## src/rtl/exe_seq_pkg.sv

```systemverilog
// Shared encodings for the exe_seq instruction sequencer: state codes,
// instruction word layout and operand widths.
package exe_seq_pkg;

    localparam int unsigned INSTR_W = 16;
    localparam int unsigned OPER_W  = 3;
    localparam int unsigned REG_W   = 4;
    localparam int unsigned DATA_W  = 6;
    localparam int unsigned FLAG_W  = 4;

    localparam int unsigned OPER_MSB = 15;
    localparam int unsigned OPER_LSB = 13;
    localparam int unsigned IMM_BIT  = 12;
    localparam int unsigned DEST_MSB = 11;
    localparam int unsigned DEST_LSB = 8;
    localparam int unsigned SRCA_MSB = 7;
    localparam int unsigned SRCA_LSB = 4;
    localparam int unsigned SRCB_MSB = 3;
    localparam int unsigned SRCB_LSB = 0;
    localparam int unsigned IMMV_MSB = 5;
    localparam int unsigned IMMV_LSB = 0;

    typedef enum logic [1:0] {
        ST_IDLE  = 2'd0,
        ST_IMM   = 2'd1,
        ST_ISSUE = 2'd2,
        ST_WB    = 2'd3
    } state_e;

    typedef struct packed {
        logic [OPER_W-1:0] oper;
        logic              imm;
        logic [REG_W-1:0]  dest;
        logic [REG_W-1:0]  src_a;
        logic [REG_W-1:0]  src_b;
    } instr_t;

    function automatic instr_t decode(input logic [INSTR_W-1:0] w);
        instr_t d;
        d.oper  = w[OPER_MSB:OPER_LSB];
        d.imm   = w[IMM_BIT];
        d.dest  = w[DEST_MSB:DEST_LSB];
        d.src_a = w[SRCA_MSB:SRCA_LSB];
        d.src_b = w[SRCB_MSB:SRCB_LSB];
        return d;
    endfunction

endpackage

```

## src/rtl/exe_seq_fsm.sv

```systemverilog
// Sequencer control: IDLE -> (IMM) -> ISSUE -> WB -> IDLE, with registered
// ready/busy so they are glitch-free at the handshake boundary.
module exe_seq_fsm
    import exe_seq_pkg::*;
(
    input  logic   clk_i,
    input  logic   rst_ni,
    input  logic   valid_i,
    input  logic   imm_i,
    output state_e state_o,
    output logic   ready_o,
    output logic   busy_o
);

    state_e state_q, state_d;
    logic   ready_q;
    logic   busy_q;

    always_comb begin
        state_d = state_q;
        case (state_q)
            ST_IDLE:  if (valid_i && ready_q) state_d = imm_i ? ST_IMM : ST_ISSUE;
            ST_IMM:   if (valid_i && ready_q) state_d = ST_ISSUE;
            ST_ISSUE: state_d = ST_WB;
            ST_WB:    state_d = ST_IDLE;
            default:  state_d = ST_IDLE;
        endcase
    end

    // ready/busy are registered from the next state so they line up with state_q.
    always_ff @(posedge clk_i or negedge rst_ni) begin
        if (!rst_ni) begin
            state_q <= ST_IDLE;
            ready_q <= 1'b1;
            busy_q  <= 1'b0;
        end else begin
            state_q <= state_d;
            ready_q <= (state_d == ST_IDLE) || (state_d == ST_IMM);
            busy_q  <= (state_d != ST_IDLE);
        end
    end

    assign state_o = state_q;
    assign ready_o = ready_q;
    assign busy_o  = busy_q;

endmodule

```

## src/rtl/exe_seq.sv

```systemverilog
// Instruction sequencer feeding the execute stage operands and writing the
// execute result back through reg2/wdata during the WB cycle only.
module exe_seq
    import exe_seq_pkg::*;
#(
    parameter int unsigned SINK_REG = 0,
    parameter int unsigned CNT_W    = 8
) (
    input  logic                     i_clk,
    input  logic                     i_rsn,
    input  logic [INSTR_W-1:0]       i_instr,
    input  logic                     i_valid,
    output logic                     o_ready,
    input  logic signed [DATA_W-1:0] i_res,
    input  logic [FLAG_W-1:0]        i_flag,
    output logic [OPER_W-1:0]        o_oper,
    output logic [REG_W-1:0]         o_reg0,
    output logic [REG_W-1:0]         o_reg1,
    output logic [REG_W-1:0]         o_reg2,
    output logic signed [DATA_W-1:0] o_data,
    output logic                     o_imm,
    output logic signed [DATA_W-1:0] o_wdata,
    output logic [FLAG_W-1:0]        o_flag,
    output logic                     o_busy,
    output logic [CNT_W-1:0]         o_icnt
);

    localparam logic [REG_W-1:0] SINK = REG_W'(SINK_REG);

    state_e state;
    logic   xfer;
    instr_t dec;

    instr_t                     hdr_q,   hdr_d;
    logic [OPER_W-1:0]          oper_q,  oper_d;
    logic [REG_W-1:0]           reg0_q,  reg0_d;
    logic [REG_W-1:0]           reg1_q,  reg1_d;
    logic signed [DATA_W-1:0]   data_q,  data_d;
    logic                       imm_q,   imm_d;
    logic signed [DATA_W-1:0]   wdata_q, wdata_d;
    logic [FLAG_W-1:0]          flag_q,  flag_d;
    logic [CNT_W-1:0]           icnt_q,  icnt_d;

    assign dec  = decode(i_instr);
    assign xfer = i_valid && o_ready;

    exe_seq_fsm u_fsm (
        .clk_i   (i_clk),
        .rst_ni  (i_rsn),
        .valid_i (i_valid),
        .imm_i   (dec.imm),
        .state_o (state),
        .ready_o (o_ready),
        .busy_o  (o_busy)
    );

    // Operand outputs load only on entry to ISSUE; the header is parked in
    // hdr_q while IMM waits, so outputs keep the previous instruction meanwhile.
    always_comb begin
        hdr_d   = hdr_q;
        oper_d  = oper_q;
        reg0_d  = reg0_q;
        reg1_d  = reg1_q;
        data_d  = data_q;
        imm_d   = imm_q;
        wdata_d = wdata_q;
        flag_d  = flag_q;
        icnt_d  = icnt_q;
        case (state)
            ST_IDLE: begin
                if (xfer) begin
                    hdr_d = dec;
                    if (!dec.imm) begin
                        oper_d = dec.oper;
                        reg0_d = dec.src_a;
                        reg1_d = dec.src_b;
                        imm_d  = 1'b0;
                        data_d = '0;
                    end
                end
            end
            ST_IMM: begin
                if (xfer) begin
                    oper_d = hdr_q.oper;
                    reg0_d = hdr_q.src_a;
                    reg1_d = hdr_q.src_b;
                    imm_d  = hdr_q.imm;
                    data_d = i_instr[IMMV_MSB:IMMV_LSB];
                end
            end
            ST_ISSUE: begin
                wdata_d = i_res;
                flag_d  = i_flag;
            end
            ST_WB: begin
                icnt_d = icnt_q + CNT_W'(1);
            end
            default: ;
        endcase
    end

    always_ff @(posedge i_clk or negedge i_rsn) begin
        if (!i_rsn) begin
            hdr_q   <= '0;
            oper_q  <= '0;
            reg0_q  <= '0;
            reg1_q  <= '0;
            data_q  <= '0;
            imm_q   <= 1'b0;
            wdata_q <= '0;
            flag_q  <= '0;
            icnt_q  <= '0;
        end else begin
            hdr_q   <= hdr_d;
            oper_q  <= oper_d;
            reg0_q  <= reg0_d;
            reg1_q  <= reg1_d;
            data_q  <= data_d;
            imm_q   <= imm_d;
            wdata_q <= wdata_d;
            flag_q  <= flag_d;
            icnt_q  <= icnt_d;
        end
    end

    assign o_oper  = oper_q;
    assign o_reg0  = reg0_q;
    assign o_reg1  = reg1_q;
    assign o_data  = data_q;
    assign o_imm   = imm_q;
    assign o_flag  = flag_q;
    assign o_icnt  = icnt_q;
    // Outside WB the register file only ever sees a write of 0 to the scratch register.
    assign o_reg2  = (state == ST_WB) ? hdr_q.dest : SINK;
    assign o_wdata = (state == ST_WB) ? wdata_q : '0;

endmodule
```

## config.mk

```make
export PLATFORM = ihp-sg13g2
export DESIGN_NAME = exe_seq
export DESIGN_NICKNAME = d
export VERILOG_FILES = /design/src/rtl/exe_seq_pkg.sv /design/src/rtl/exe_seq_fsm.sv /design/src/rtl/exe_seq.sv
export SDC_FILE = /design/constraint.sdc
export NUM_CORES = 1
export LEC_CHECK = 0
export ABC_AREA = 1
export BUFFER_PORTS_ARGS = -buffer_cell sg13g2_buf_2
export CAP_MARGIN = 10
export CORE_UTILIZATION = 50
export DETAILED_ROUTE_END_ITERATION = 10
export PLACE_DENSITY_LB_ADDON = 0.25
export SKIP_LAST_GASP = 1
export SYNTH_ARGS = -nofsm -noshare
export SYNTH_HDL_FRONTEND = slang
export SYNTH_SLANG_ARGS = --single-unit
```

## constraint.sdc

```tcl
create_clock -name i_clk -period 1 [get_ports i_clk]
set_input_delay 0.3 -clock i_clk [delete_from_list [all_inputs] [get_ports i_clk]]
set_output_delay 0.3 -clock i_clk [all_outputs]
set_load 0.01 [all_outputs]
```

-- Word-level counts from Yosys, hierarchy flattened
Index checks and enable logic that the tools add are counted.
Widths: inputs -> output; s select.
- register bits: 56
- input port bits: 29
- output and inout port bits: 42
- word-level logic and storage cells: 58
- add/subtract/negate cells: 1
- equal/unequal tests: 7
- mux-type cells: 26
- reduce and logical (&&, ||, !) cells: 8
- operators by type and width (kind ; number):
    $mux 4 ; 7
    $mux 6 ; 4
    $pmux 4 s2 ; 2
    $pmux 6 s2 ; 1
    $mux 3 ; 3
    $add 8x1->8 const B ; 1
    $pmux 2 s4 ; 1
    $mux 2 ; 3
    $pmux 3 s2 ; 1
    $eq 2x1->1 const B ; 2
    $eq 2x2->1 const B ; 2
    $logic_not 2->1 ; 2
    $ne 2x1->1 const B ; 2
    $reduce_and 4->1 ; 1
    $reduce_bool 2->1 ; 2
    $mux 1 ; 3
    $ne 2x2->1 const B ; 1
    $pmux 1 s2 ; 1
    $reduce_and 2->1 ; 1
    $logic_and 1x1->1 ; 1
    $logic_or 1x1->1 ; 1

-- Longest topological paths before layout
Gate-level depths: netlist (run 1).
- word-level depth: 5
- mapped depth: 6
- depth with buffers taken out: 6

-- Hierarchy
From an unflattened synthesis (run 1), not the netlist that was laid out.
- cells, all modules: 241
- area total of the unflattened synthesis: 4477.9 µm²
- modules (own cells, without submodules) (module ; times used ; cells each ; area an instance (µm²) ; sequential area each (µm²)):
    exe_seq ; 1 ; 220 ; 4131.4 ; 2547.4
    exe_seq_fsm ; 1 ; 21 ; 346.6 ; 196.0

-- Worst setup path after synthesis (run 1)
No wires, ideal clock.
- path type: in2reg
- from: input port i_valid
- to: register reg0_q[3], in the netlist o_reg0[3]
- library setup time: 0.121 ns
- arrival time: 0.816 ns
- required time: 0.879 ns
- setup slack: 0.064 ns
- stages: 6
- path buffers: 1
- cell sequence: nor2b_2 -> o21ai_1 -> nor2_2 -> buf_8 -> nor2_1 -> a21oi_2
- word-level cells in the longest chain between the ends: 3
- elaborated cells between the ends (all ways): 4
- those cells by class: eq/ne: 2; reduce/logical: 2
- ends and longest elaborated chain (element ; RTL line ; source):
    from (decl) ; exe_seq.sv:12 ; input logic i_valid,
    $logic_and 1x1->1 * ; exe_seq.sv:45 ; assign xfer = i_valid && o_ready;
    $ne 2x1->1 (no source line) ; - ;
    $reduce_and 4->1 (no source line) * ; - ;
    to (signal assigned) ; exe_seq.sv:116 ; reg0_q <= reg0_d;
    to (decl) ; exe_seq.sv:36 ; logic [REG_W-1:0] reg0_q, reg0_d;
Mark *: on every way between the ends. The rest lies on a longest branch, timed or not.
A chain may end at the register's enable or synchronous reset.

-- Worst setup path after layout (run 1)
- from: register u_fsm.state_q[0], in the netlist u_fsm.state_o[0]
- to: output port o_wdata[4]
- word-level cells in the longest chain between the ends: 2
- ends and longest elaborated chain (element ; RTL line ; source):
    from (decl) ; exe_seq_fsm.sv:15 ; state_e state_q, state_d;
    from (signal assigned) ; exe_seq_fsm.sv:37 ; state_q <= state_d;
    $eq 2x2->1 ; exe_seq.sv:135 ; assign o_wdata = (state == ST_WB) ? wdata_q : '0;
    $mux 6 ; exe_seq.sv:135 ;
    to (decl) ; exe_seq.sv:22 ; output logic signed [DATA_W-1:0] o_wdata,
No other way between the ends.

==> results of run 1 <==
[flip-flops by register name (all words and copies together), names as in the netlist]
register       count
o_reg1             4
u_fsm.busy_o       1
hdr_q             16
o_reg0             4
u_fsm.ready_o      1
o_data             6
o_icnt             8
u_fsm.state_o      2
o_imm              1
o_flag             4
wdata_q            6
o_oper             3
[placed cells by master (no fill, tap or decap), drive strengths merged]
| cell type | synthesis | routed |
|---|---|---|
| xor2 | 2 | 2 |
| nand4 | 2 | 2 |
| dfrbpq | 56 | 56 |
| nor2 | 16 | 16 |
| xnor2 | 3 | 3 |
| nor2b | 14 | 14 |
| buf | 9 | 126 |
| and2 | 1 | 1 |
| o21ai | 33 | 33 |
| inv | 27 | 27 |
| nand3 | 3 | 3 |
| mux2 | 10 | 10 |
| nand2 | 42 | 42 |
| a21oi | 16 | 16 |
| nor3 | 2 | 2 |
[layer usage]
metal / up-vias / routed length, um
Metal2: 814 / 4170
Metal4: 0 / 118
Metal5: - / 0
Metal3: 23 / 3370
Metal1: 1041 / -
[power groups by stage]
stage,Sequential (uW),Clock [uW],Combinational [uW]
after floorplan,4840,0,1290
after global placement,4790,0,2280
after detailed placement,4800,0,2350
after CTS,4760,781,2450
after global routing,4830,854,2870
final,4750,763,2580
[worst paths after layout]
| path | endpoint | slack, ps | depth (start not counted) |
|---|---|---|---|
| hold / removal | hdr_q[10] | 240 | 3 |
| min in group asynchronous | hdr_q[9] | 340 | 1 |
| max in group asynchronous | wdata_q[0] | 440 | 3 |
| hold reg to reg | o_icnt[7] | 280 | 1 |
| setup / recovery | o_wdata[4] | -60 | 4 |
| setup reg to reg | o_data[1] | 30 | 8 |
[area by class of cell]
| cell class | instances | area share |
|---|---|---|
| sequential | 56 | 0.485 |
| clock buffer | 9 | 0.0231 |
| inverter | 27 | 0.0263 |
| timing repair buffer | 117 | 0.215 |
| multi-input combinational | 144 | 0.250 |
[critical path, stage by stage (launching register included)]
cell	delay (ps)
dfrbpq_2	200
nand2_2	90
buf_8	100
nor2b_1	50
buf_2	90
[repair_timing]
item	in CTS	in global routing
setup endpoints to repair	10	26
setup buffers	3	9
gates resized for setup	6	13
pin swaps	1	3
[cells by family (layout without fill, tap and decap cells)]
group	count (synthesis)	after routing
simple gates	80	80
flops	56	56
buf+inv	36	153
mux	10	10
xor+xnor	5	5
compound gates	49	49
[through the flow]
step / hold WS, ps / instances / worst slack [ps]
after detailed placement: 276 / 332 / -78.3
after global placement: 269 / 332 / -53.5
after global routing: 227 / 353 / -113
after floorplan: 266 / 236 / 63.6
after CTS: 234 / 344 / -71.6
final: 243 / 353 / -56.0
==> results.json, run 1 <==
{
  "pwr-share-seq": 0.586,
  "synth-xor-area-share": 0.0165,
  "start_util": 0.519,
  "ys.flop_type": "dfrbpq_1",
  "insertedDiodeCount": 0,
  "die_area_um2": 16600,
  "ctsHoldBuffers": 0,
  "synth_compound_area_frac": 0.112,
  "period_share": 1.06,
  "final-hold-violation-count": 0,
  "use_metal2": 0.157,
  "grt_pass1_wl_um": 11900,
  "tritoncts": "built",
  "grt_use_metal4": 0,
  "hp-start": "i_instr[10]",
  "cts-htree-levels": 3,
  "synth_top_area_share": 0.622,
  "clk_path_buf_depth": 2,
  "avgRoutedWirePerCell_um": 21.7,
  "place_hpwl_um": 6040,
  "nNetsFinal": 384,
  "crit_fanout": 5,
  "violations": "setup timing",
  "synth.net_count": 265,
  "grt_most_used_layer": "Metal2",
  "cp-start-kind": "flip-flop",
  "r2r_start": "u_fsm.state_o[0]",
  "placed_cell_area_um2": 5330,
  "hp-class": "primary input to flip-flop",
  "synth_comb_area_leader": "simple AND/OR/NAND/NOR gates",
  "rows": 24,
  "timing.final.ws_setup_ps": -56.0,
  "skew_ps": 3.80,
  "syn_to_final_growth_pct": 28.4,
  "crit_path_end_kind": "output pin",
  "crit_arrival_ps": 760,
  "p_total_uw": 8090,
  "grt_usage": 0.0642,
  "pwr-share-comb": 0.319,
  "clk_latency_ps": 220,
  "fillers": 401,
  "synth_warnings": 1,
  "avgViaCountPerCell": 5.32,
  "multi_input_area_um2": 1420,
  "critical_path_class": "flip-flop to output pin",
  "drtAntennaViolNets": 0,
  "path_clk_slew_ps": 50,
  "gr-total-overflow": 0,
  "synthMuxAreaShare": 0.0411,
  "internal_power_uw": 6100,
  "maxCapViolCount": 0,
  "setup_violations": 10,
  "post-route-util": 0.667,
  "io_buffers": 70,
  "gp_congestion": 0.517,
  "syn_area_per_cell_um2": 18.7,
  "clock.fmax_mhz": 947,
  "die_x_um": 129,
  "slew_headroom": 0.940,
  "synthSimpleGateAreaFrac": 0.146,
  "yosysSeqAreaShare": 0.622,
  "rsz0062_at_grt": "true",
  "core_area_um2": 8490,
  "cts_root_buffer": "buf_4",
  "cp.required_ps": 700,
  "grt_pass1_vias": 2032,
  "ios": 71,
  "startpoint": "u_fsm.state_o[0]",
  "final_cell_area_um2": 5660,
  "antenna_found_initial": 0,
  "ys_top_cells_by_count": "dfrbpq_1, nand2_1, o21ai_1",
  "drv_fanout": 0,
  "netlist_instances": 236,
  "worst_pin_slew_ps": 152,
  "grt_max_degree": 9,
  "n_tap_cell": 0,
  "first_iter_violations": 100,
  "wirelength_um": 7660,
  "drtPass1Iterations": 4,
  "p_switching_uw": 1990,
  "yosysTopAreaCell": "dfrbpq_1",
  "layout.area.seq_um2": 2750,
  "synth_cell_types": 24,
  "num_vias": 1878,
  "powerDensity_nw_per_um2": 1430,
  "post-route-drc-count": 0,
  "metal3_usage": 0.106,
  "syn_area_um2": 4410,
  "slew_violations": 0,
  "tns_ps": -431,
  "power.leakage_uw": 0.222,
  "outcome": "finished with violations",
  "numClockSinks": 56,
  "post_synth_main_area_contributors": "dfrbpq_1, o21ai_1, nand2_1",
  "drive_above_1_share": 0.354,
  "die-height_um": 129,
  "switching_share": 0.246,
  "synth_most_common_cell": "dfrbpq_1",
  "clkPwrFrac": 0.094,
  "post-route-min-period_ps": 1060,
  "ys_seq_elements": 56,
  "numCtsBuffers": 9,
  "peakVddDrop_uv": 11900
}
Note: power is estimated with default switching activity, not from simulation.
==> run 2: changes to the inputs <==
--- a/config.mk
+++ b/config.mk
@@ -8,9 +8,10 @@
 export ABC_AREA = 1
 export BUFFER_PORTS_ARGS = -buffer_cell sg13g2_buf_2
 export CAP_MARGIN = 10
+export CORE_ASPECT_RATIO = 2
 export CORE_UTILIZATION = 50
 export DETAILED_ROUTE_END_ITERATION = 10
-export PLACE_DENSITY_LB_ADDON = 0.25
+export PLACE_DENSITY = 0.78
 export SKIP_LAST_GASP = 1
 export SYNTH_ARGS = -nofsm -noshare
 export SYNTH_HDL_FRONTEND = slang
==> results.json, run 2 (same netlist as run 1, synthesis figures left out) <==
{
  "tns_ps": -968,
  "die_area_um2": 17000,
  "num_vias": 1960,
  "numClockSinks": 56,
  "gp_congestion": 0.487,
  "syn_to_final_growth_pct": 31.3,
  "fillers": 405,
  "slew_headroom": 0.914,
  "top_register": "hdr_q",
  "nNetsFinal": 383,
  "drv_fanout": 0,
  "crit_path_end_kind": "output pin",
  "insertedDiodeCount": 0,
  "ctsHoldBuffers": 0,
  "reg2reg_depth": 9,
  "grt_usage": 0.0719,
  "r2r_slack_ps": -70,
  "path_clk_slew_ps": 50,
  "final_cell_area_um2": 5790,
  "timing.rr.end": "o_data[5]",
  "period_share": 1.07,
  "grt_pass1_wl_um": 13300,
  "cts-htree-levels": 3,
  "tritoncts": "built",
  "antenna_found_initial": 0,
  "multi_input_area_um2": 1460,
  "crit_end": "o_reg2[3]",
  "grt_max_degree": 9,
  "pre_cts_slack_ps": -94.1,
  "grt_pass1_vias": 1993,
  "crit_fanout": 7,
  "outcome": "finished with violations",
  "drtPass1Iterations": 4,
  "powerDensity_nw_per_um2": 1460,
  "placed_cell_area_um2": 5300,
  "cts_root_buffer": "buf_4",
  "post-route-drc-count": 0,
  "slew_violations": 0,
  "largest_reg_flops": 16,
  "violations": "setup timing",
  "numCtsBuffers": 9,
  "core_area_um2": 8450,
  "clock.fmax_mhz": 936,
  "ios": 71,
  "die-height_um": 168,
  "cp-start-kind": "flip-flop",
  "avgRoutedWirePerCell_um": 25.2,
  "die_x_um": 101,
  "maxCapViolCount": 0,
  "start_util": 0.522,
  "layout.area.seq_um2": 2750,
  "clk_path_buf_depth": 2,
  "rows": 34,
  "worst_pin_slew_ps": 215,
  "drtAntennaViolNets": 0,
  "critical_path_class": "flip-flop to output pin",
  "power.leakage_uw": 0.210,
  "peakVddDrop_uv": 13200,
  "first_iter_violations": 93,
  "place_hpwl_um": 6790,
  "crit_arrival_ps": 770,
  "io_buffers": 70,
  "post-route-min-period_ps": 1070,
  "timing.final.ws_setup_ps": -67.9,
  "avgViaCountPerCell": 5.57,
  "clk_latency_ps": 230,
  "whs_ps": 239,
  "setup_violations": 23,
  "skew_ps": 2.83,
  "final_common_cell": "buf_2",
  "wirelength_um": 8870,
  "gr-total-overflow": 0,
  "startpoint": "u_fsm.state_o[0]",
  "rsz0062_at_grt": "true",
  "drive_above_1_share": 0.403,
  "mostFrequentLayoutCells": "buf_2, dfrbpq_1, nand2_1, o21ai_1, inv_1",
  "final-hold-violation-count": 0,
  "cp.required_ps": 700,
  "n_tap_cell": 0,
  "r2r_start": "u_fsm.state_o[0]",
  "hp-class": "primary input to flip-flop"
}
[run 2: cell types whose count changed in the layout (fill, tap and decap cells not counted), moves of 2 or more]
cell,before,now
nor2b_1,7,5
nor2_1,15,8
buf_8,11,14
nor2_2,1,8
buf_1,25,19
nor2b_2,7,9
[run 2: through the flow]
stage,total power [uW],std cells,util
finish,8450,352,0.685
CTS,8040,345,0.650
floorplan,6140,236,-
global placement,7070,332,0.627
detailed placement,7180,332,0.627
global route,8890,352,0.685
[run 2: final cells by class]
cell class	count	area share
clock buffers	9	0.0225
inverters	27	0.0263
multi-input cells	144	0.252
flip-flops and latches	56	0.474
repair buffers	116	0.225
[run 2: report_power, final]
group          total [uW]  switching, uW  internal (uW)
clock                 781            449            332
sequential           4780            361           4420
combinational        2890           1350           1530
total                8450           2160           6280
[run 2: worst max-delay path: stages, from the launching register on]
cell and delay, ps:
dfrbpq_2 200, nand2_2 90, buf_8 110, nor2b_2 50, buf_2 90
[run 2: worst min path at each step]
stage | from | endpoint | slack (ps) | depth (start not counted)
detailed placement | o_icnt[7] | o_icnt[7] | 270 | 1
global route | i_res[5] | wdata_q[5] | 230 | 2
global placement | o_icnt[7] | o_icnt[7] | 270 | 1
finish | i_instr[9] | hdr_q[9] | 240 | 3
CTS | i_instr[9] | hdr_q[9] | 230 | 3
floorplan | hdr_q[10] | hdr_q[10] | 270 | 2
[run 2: what timing repair did]
action / CTS / global route
resized for setup: 5 / 40
setup buffers: 4 / 7
endpoints found under the setup margin: 10 / 53
pin swaps: 1 / 5
[run 2: metal layers]
layer	wire length, um	part of all wire	vias up	global-route usage
Metal4	146	0.016	0	0
Metal5	0	0	-	0
Metal3	2950	0.33	27	0.0865
Metal1	-	-	1045	-
Metal2	5770	0.65	888	0.221
==> run 3: changes to the inputs <==
--- a/config.mk
+++ b/config.mk
@@ -5,11 +5,11 @@
 export SDC_FILE = /design/constraint.sdc
 export NUM_CORES = 1
 export LEC_CHECK = 0
-export ABC_AREA = 1
 export BUFFER_PORTS_ARGS = -buffer_cell sg13g2_buf_2
 export CAP_MARGIN = 10
 export CORE_ASPECT_RATIO = 2
 export CORE_UTILIZATION = 50
+export CTS_BUF_LIST = sg13g2_buf_16
 export DETAILED_ROUTE_END_ITERATION = 10
 export PLACE_DENSITY = 0.78
 export SKIP_LAST_GASP = 1
==> results.json, run 3 <==
{
  "outcome": "finished with violations",
  "violations": "setup timing",
  "slew_violations": 0,
  "netlist_instances": 179,
  "synth_top_area_share": 0.625,
  "wirelength_um": 7820,
  "first_iter_violations": 76,
  "rsz0062_at_grt": "true",
  "final_common_cell": "buf_2",
  "worst_pin_slew_ps": 242,
  "crit_arrival_ps": 1080,
  "grt_max_degree": 9,
  "path_clk_slew_ps": 20,
  "hp-class": "flip-flop to flip-flop",
  "drtAntennaViolNets": 0,
  "insertedDiodeCount": 0,
  "cp.required_ps": 1040,
  "clock.fmax_mhz": 958,
  "antenna_found_initial": 0,
  "mostFrequentLayoutCells": "buf_2, dfrbpq_1, mux2_1, buf_1, inv_1",
  "drive_above_1_share": 0.399,
  "avgRoutedWirePerCell_um": 27.1,
  "reg2reg_depth": 4,
  "post_synth_main_area_contributors": "dfrbpq_1, mux2_1, mux2_2",
  "yosysTopAreaCell": "dfrbpq_1",
  "grt_usage": 0.0674,
  "internal_power_uw": 7350,
  "post-route-drc-count": 0,
  "power.leakage_uw": 0.210,
  "maxCapViolCount": 0,
  "core_area_um2": 8450,
  "r2r_start": "u_fsm.state_o[1]",
  "skew_ps": 2.43,
  "start_util": 0.519,
  "syn_area_per_cell_um2": 24.5,
  "drv_fanout": 0,
  "syn_to_final_growth_pct": 32.9,
  "synth_most_common_cell": "dfrbpq_1",
  "peakVddDrop_uv": 15300,
  "rows": 34,
  "yosysSeqAreaShare": 0.625,
  "timing.final.ws_setup_ps": -43.5,
  "post-route-min-period_ps": 1040,
  "ys.flop_type": "dfrbpq_1",
  "io_buffers": 70,
  "grt_pass1_vias": 1810,
  "setup_violations": 16,
  "dp.cells": 276,
  "drtPass1Iterations": 4,
  "holdPathEnd": "o_icnt[7]",
  "num_vias": 1572,
  "r2r_slack_ps": -40,
  "switching_share": 0.210,
  "synth_warnings": 1,
  "cts_root_buffer": "buf_16",
  "cp-start-kind": "flip-flop",
  "critical_path_class": "flip-flop to flip-flop",
  "clkPwrFrac": 0.204,
  "ys_seq_elements": 56,
  "hp-start": "o_icnt[7]",
  "n_tap_cell": 0,
  "min_path_cells": 1,
  "largest_reg_flops": 16,
  "crit_path_end_kind": "flip-flop",
  "gp_congestion": 0.552,
  "synth_cell_types": 25,
  "die_x_um": 101,
  "fin_cells": 288,
  "die_area_um2": 17000,
  "pwr-share-comb": 0.271,
  "cts-htree-levels": 3,
  "clk_path_buf_depth": 2,
  "ios": 71,
  "pwr-share-seq": 0.525,
  "crit_fanout": 8,
  "place_hpwl_um": 6250,
  "final-hold-violation-count": 0,
  "syn_area_um2": 4390,
  "powerDensity_nw_per_um2": 1590,
  "clk_latency_ps": 160,
  "p_switching_uw": 1950,
  "grt_pass1_wl_um": 12100,
  "numClockSinks": 56,
  "numCtsBuffers": 9,
  "top_register": "hdr_q",
  "timing.rr.end": "o_reg0[1]",
  "synth.net_count": 208,
  "pre_cts_slack_ps": -136,
  "die-height_um": 168,
  "period_share": 1.04,
  "tritoncts": "built",
  "nNetsFinal": 319,
  "ys_top_cells_by_count": "dfrbpq_1, mux2_1, inv_1",
  "slew_headroom": 0.904,
  "avgViaCountPerCell": 5.46,
  "gr-total-overflow": 0
}
## run 3: cell types whose count changed after synthesis, moves of 12 or more
cell / delta
o21ai_1: -26
inv_1: -14
nand2_1: -37
mux2_1: +32
nor2_1: -12
nor2b_1: -12
## run 3: kinds of logic after synthesis
logic type / count (synthesis) / synth area share
simple gates: 37 / 0.0823
buf+inv: 21 / 0.0451
xor+xnor: 8 / 0.0265
compound gates: 9 / 0.0203
mux: 48 / 0.201
flops: 56 / 0.625
## run 3: layout make-up
| class | count | area (um2) |
|---|---|---|
| Sequential cell | 56 | 2750 |
| Timing Repair Buffer | 108 | 1100 |
| Fill cell | 400 | 2620 |
| Inverter | 13 | 83.5 |
| Clock buffer | 9 | 408 |
| Multi-Input combinational cell | 102 | 1490 |
## run 3: metal layers
metal | routed length [um] | track usage | vias up
Metal5 | 0 | 0 | -
Metal4 | 57 | 0 | 0
Metal3 | 3290 | 0.0945 | 10
Metal2 | 4470 | 0.188 | 680
Metal1 | - | - | 882
## run 3: how the worst max path moves through the flow
stage / from / endpoint
floorplan: i_valid / hdr_q[0]
global placement: i_valid / o_data[0]
detailed placement: i_valid / o_data[4]
CTS: u_fsm.state_o[1] / o_reg2[1]
global route: u_fsm.state_o[1] / o_reg0[1]
finish: u_fsm.state_o[1] / o_reg0[1]
## run 3: critical path: stages (launching register included)
cell and delay, ps:
dfrbpq_2 180, buf_1 130, nor4_2 250, buf_4 200
mux2_1 170
## run 3: timing repair
item                       4_1_cts  5_1_grt
gates resized for setup          3       13
setup buffers                    2        1
pin swaps                        1        1
setup endpoints to repair       10       53
hold buffers                     0        0
## run 3: power by group through the flow
stage	combinational [uW]	sequential, uW	clock, uW
6_report	2520	4880	1900
4_1_cts	2500	4900	1930
5_1_grt	2730	4990	1990
3_3_place_gp	2390	4910	0
2_1_floorplan	1350	4920	0
3_5_place_dp	2430	4940	0
## run 3: stage by stage
step	util	hold slack (ps)	power (uW)	area, um2	TNS, ps
6_report	0.690	270	9300	5830	-407
5_1_grt	0.690	298	9710	5830	-2310
4_1_cts	0.681	276	9320	5760	-876
3_3_place_gp	0.630	266	7300	5330	-2110
3_5_place_dp	0.630	268	7370	5330	-2500
2_1_floorplan	-	276	6280	4390	-2550
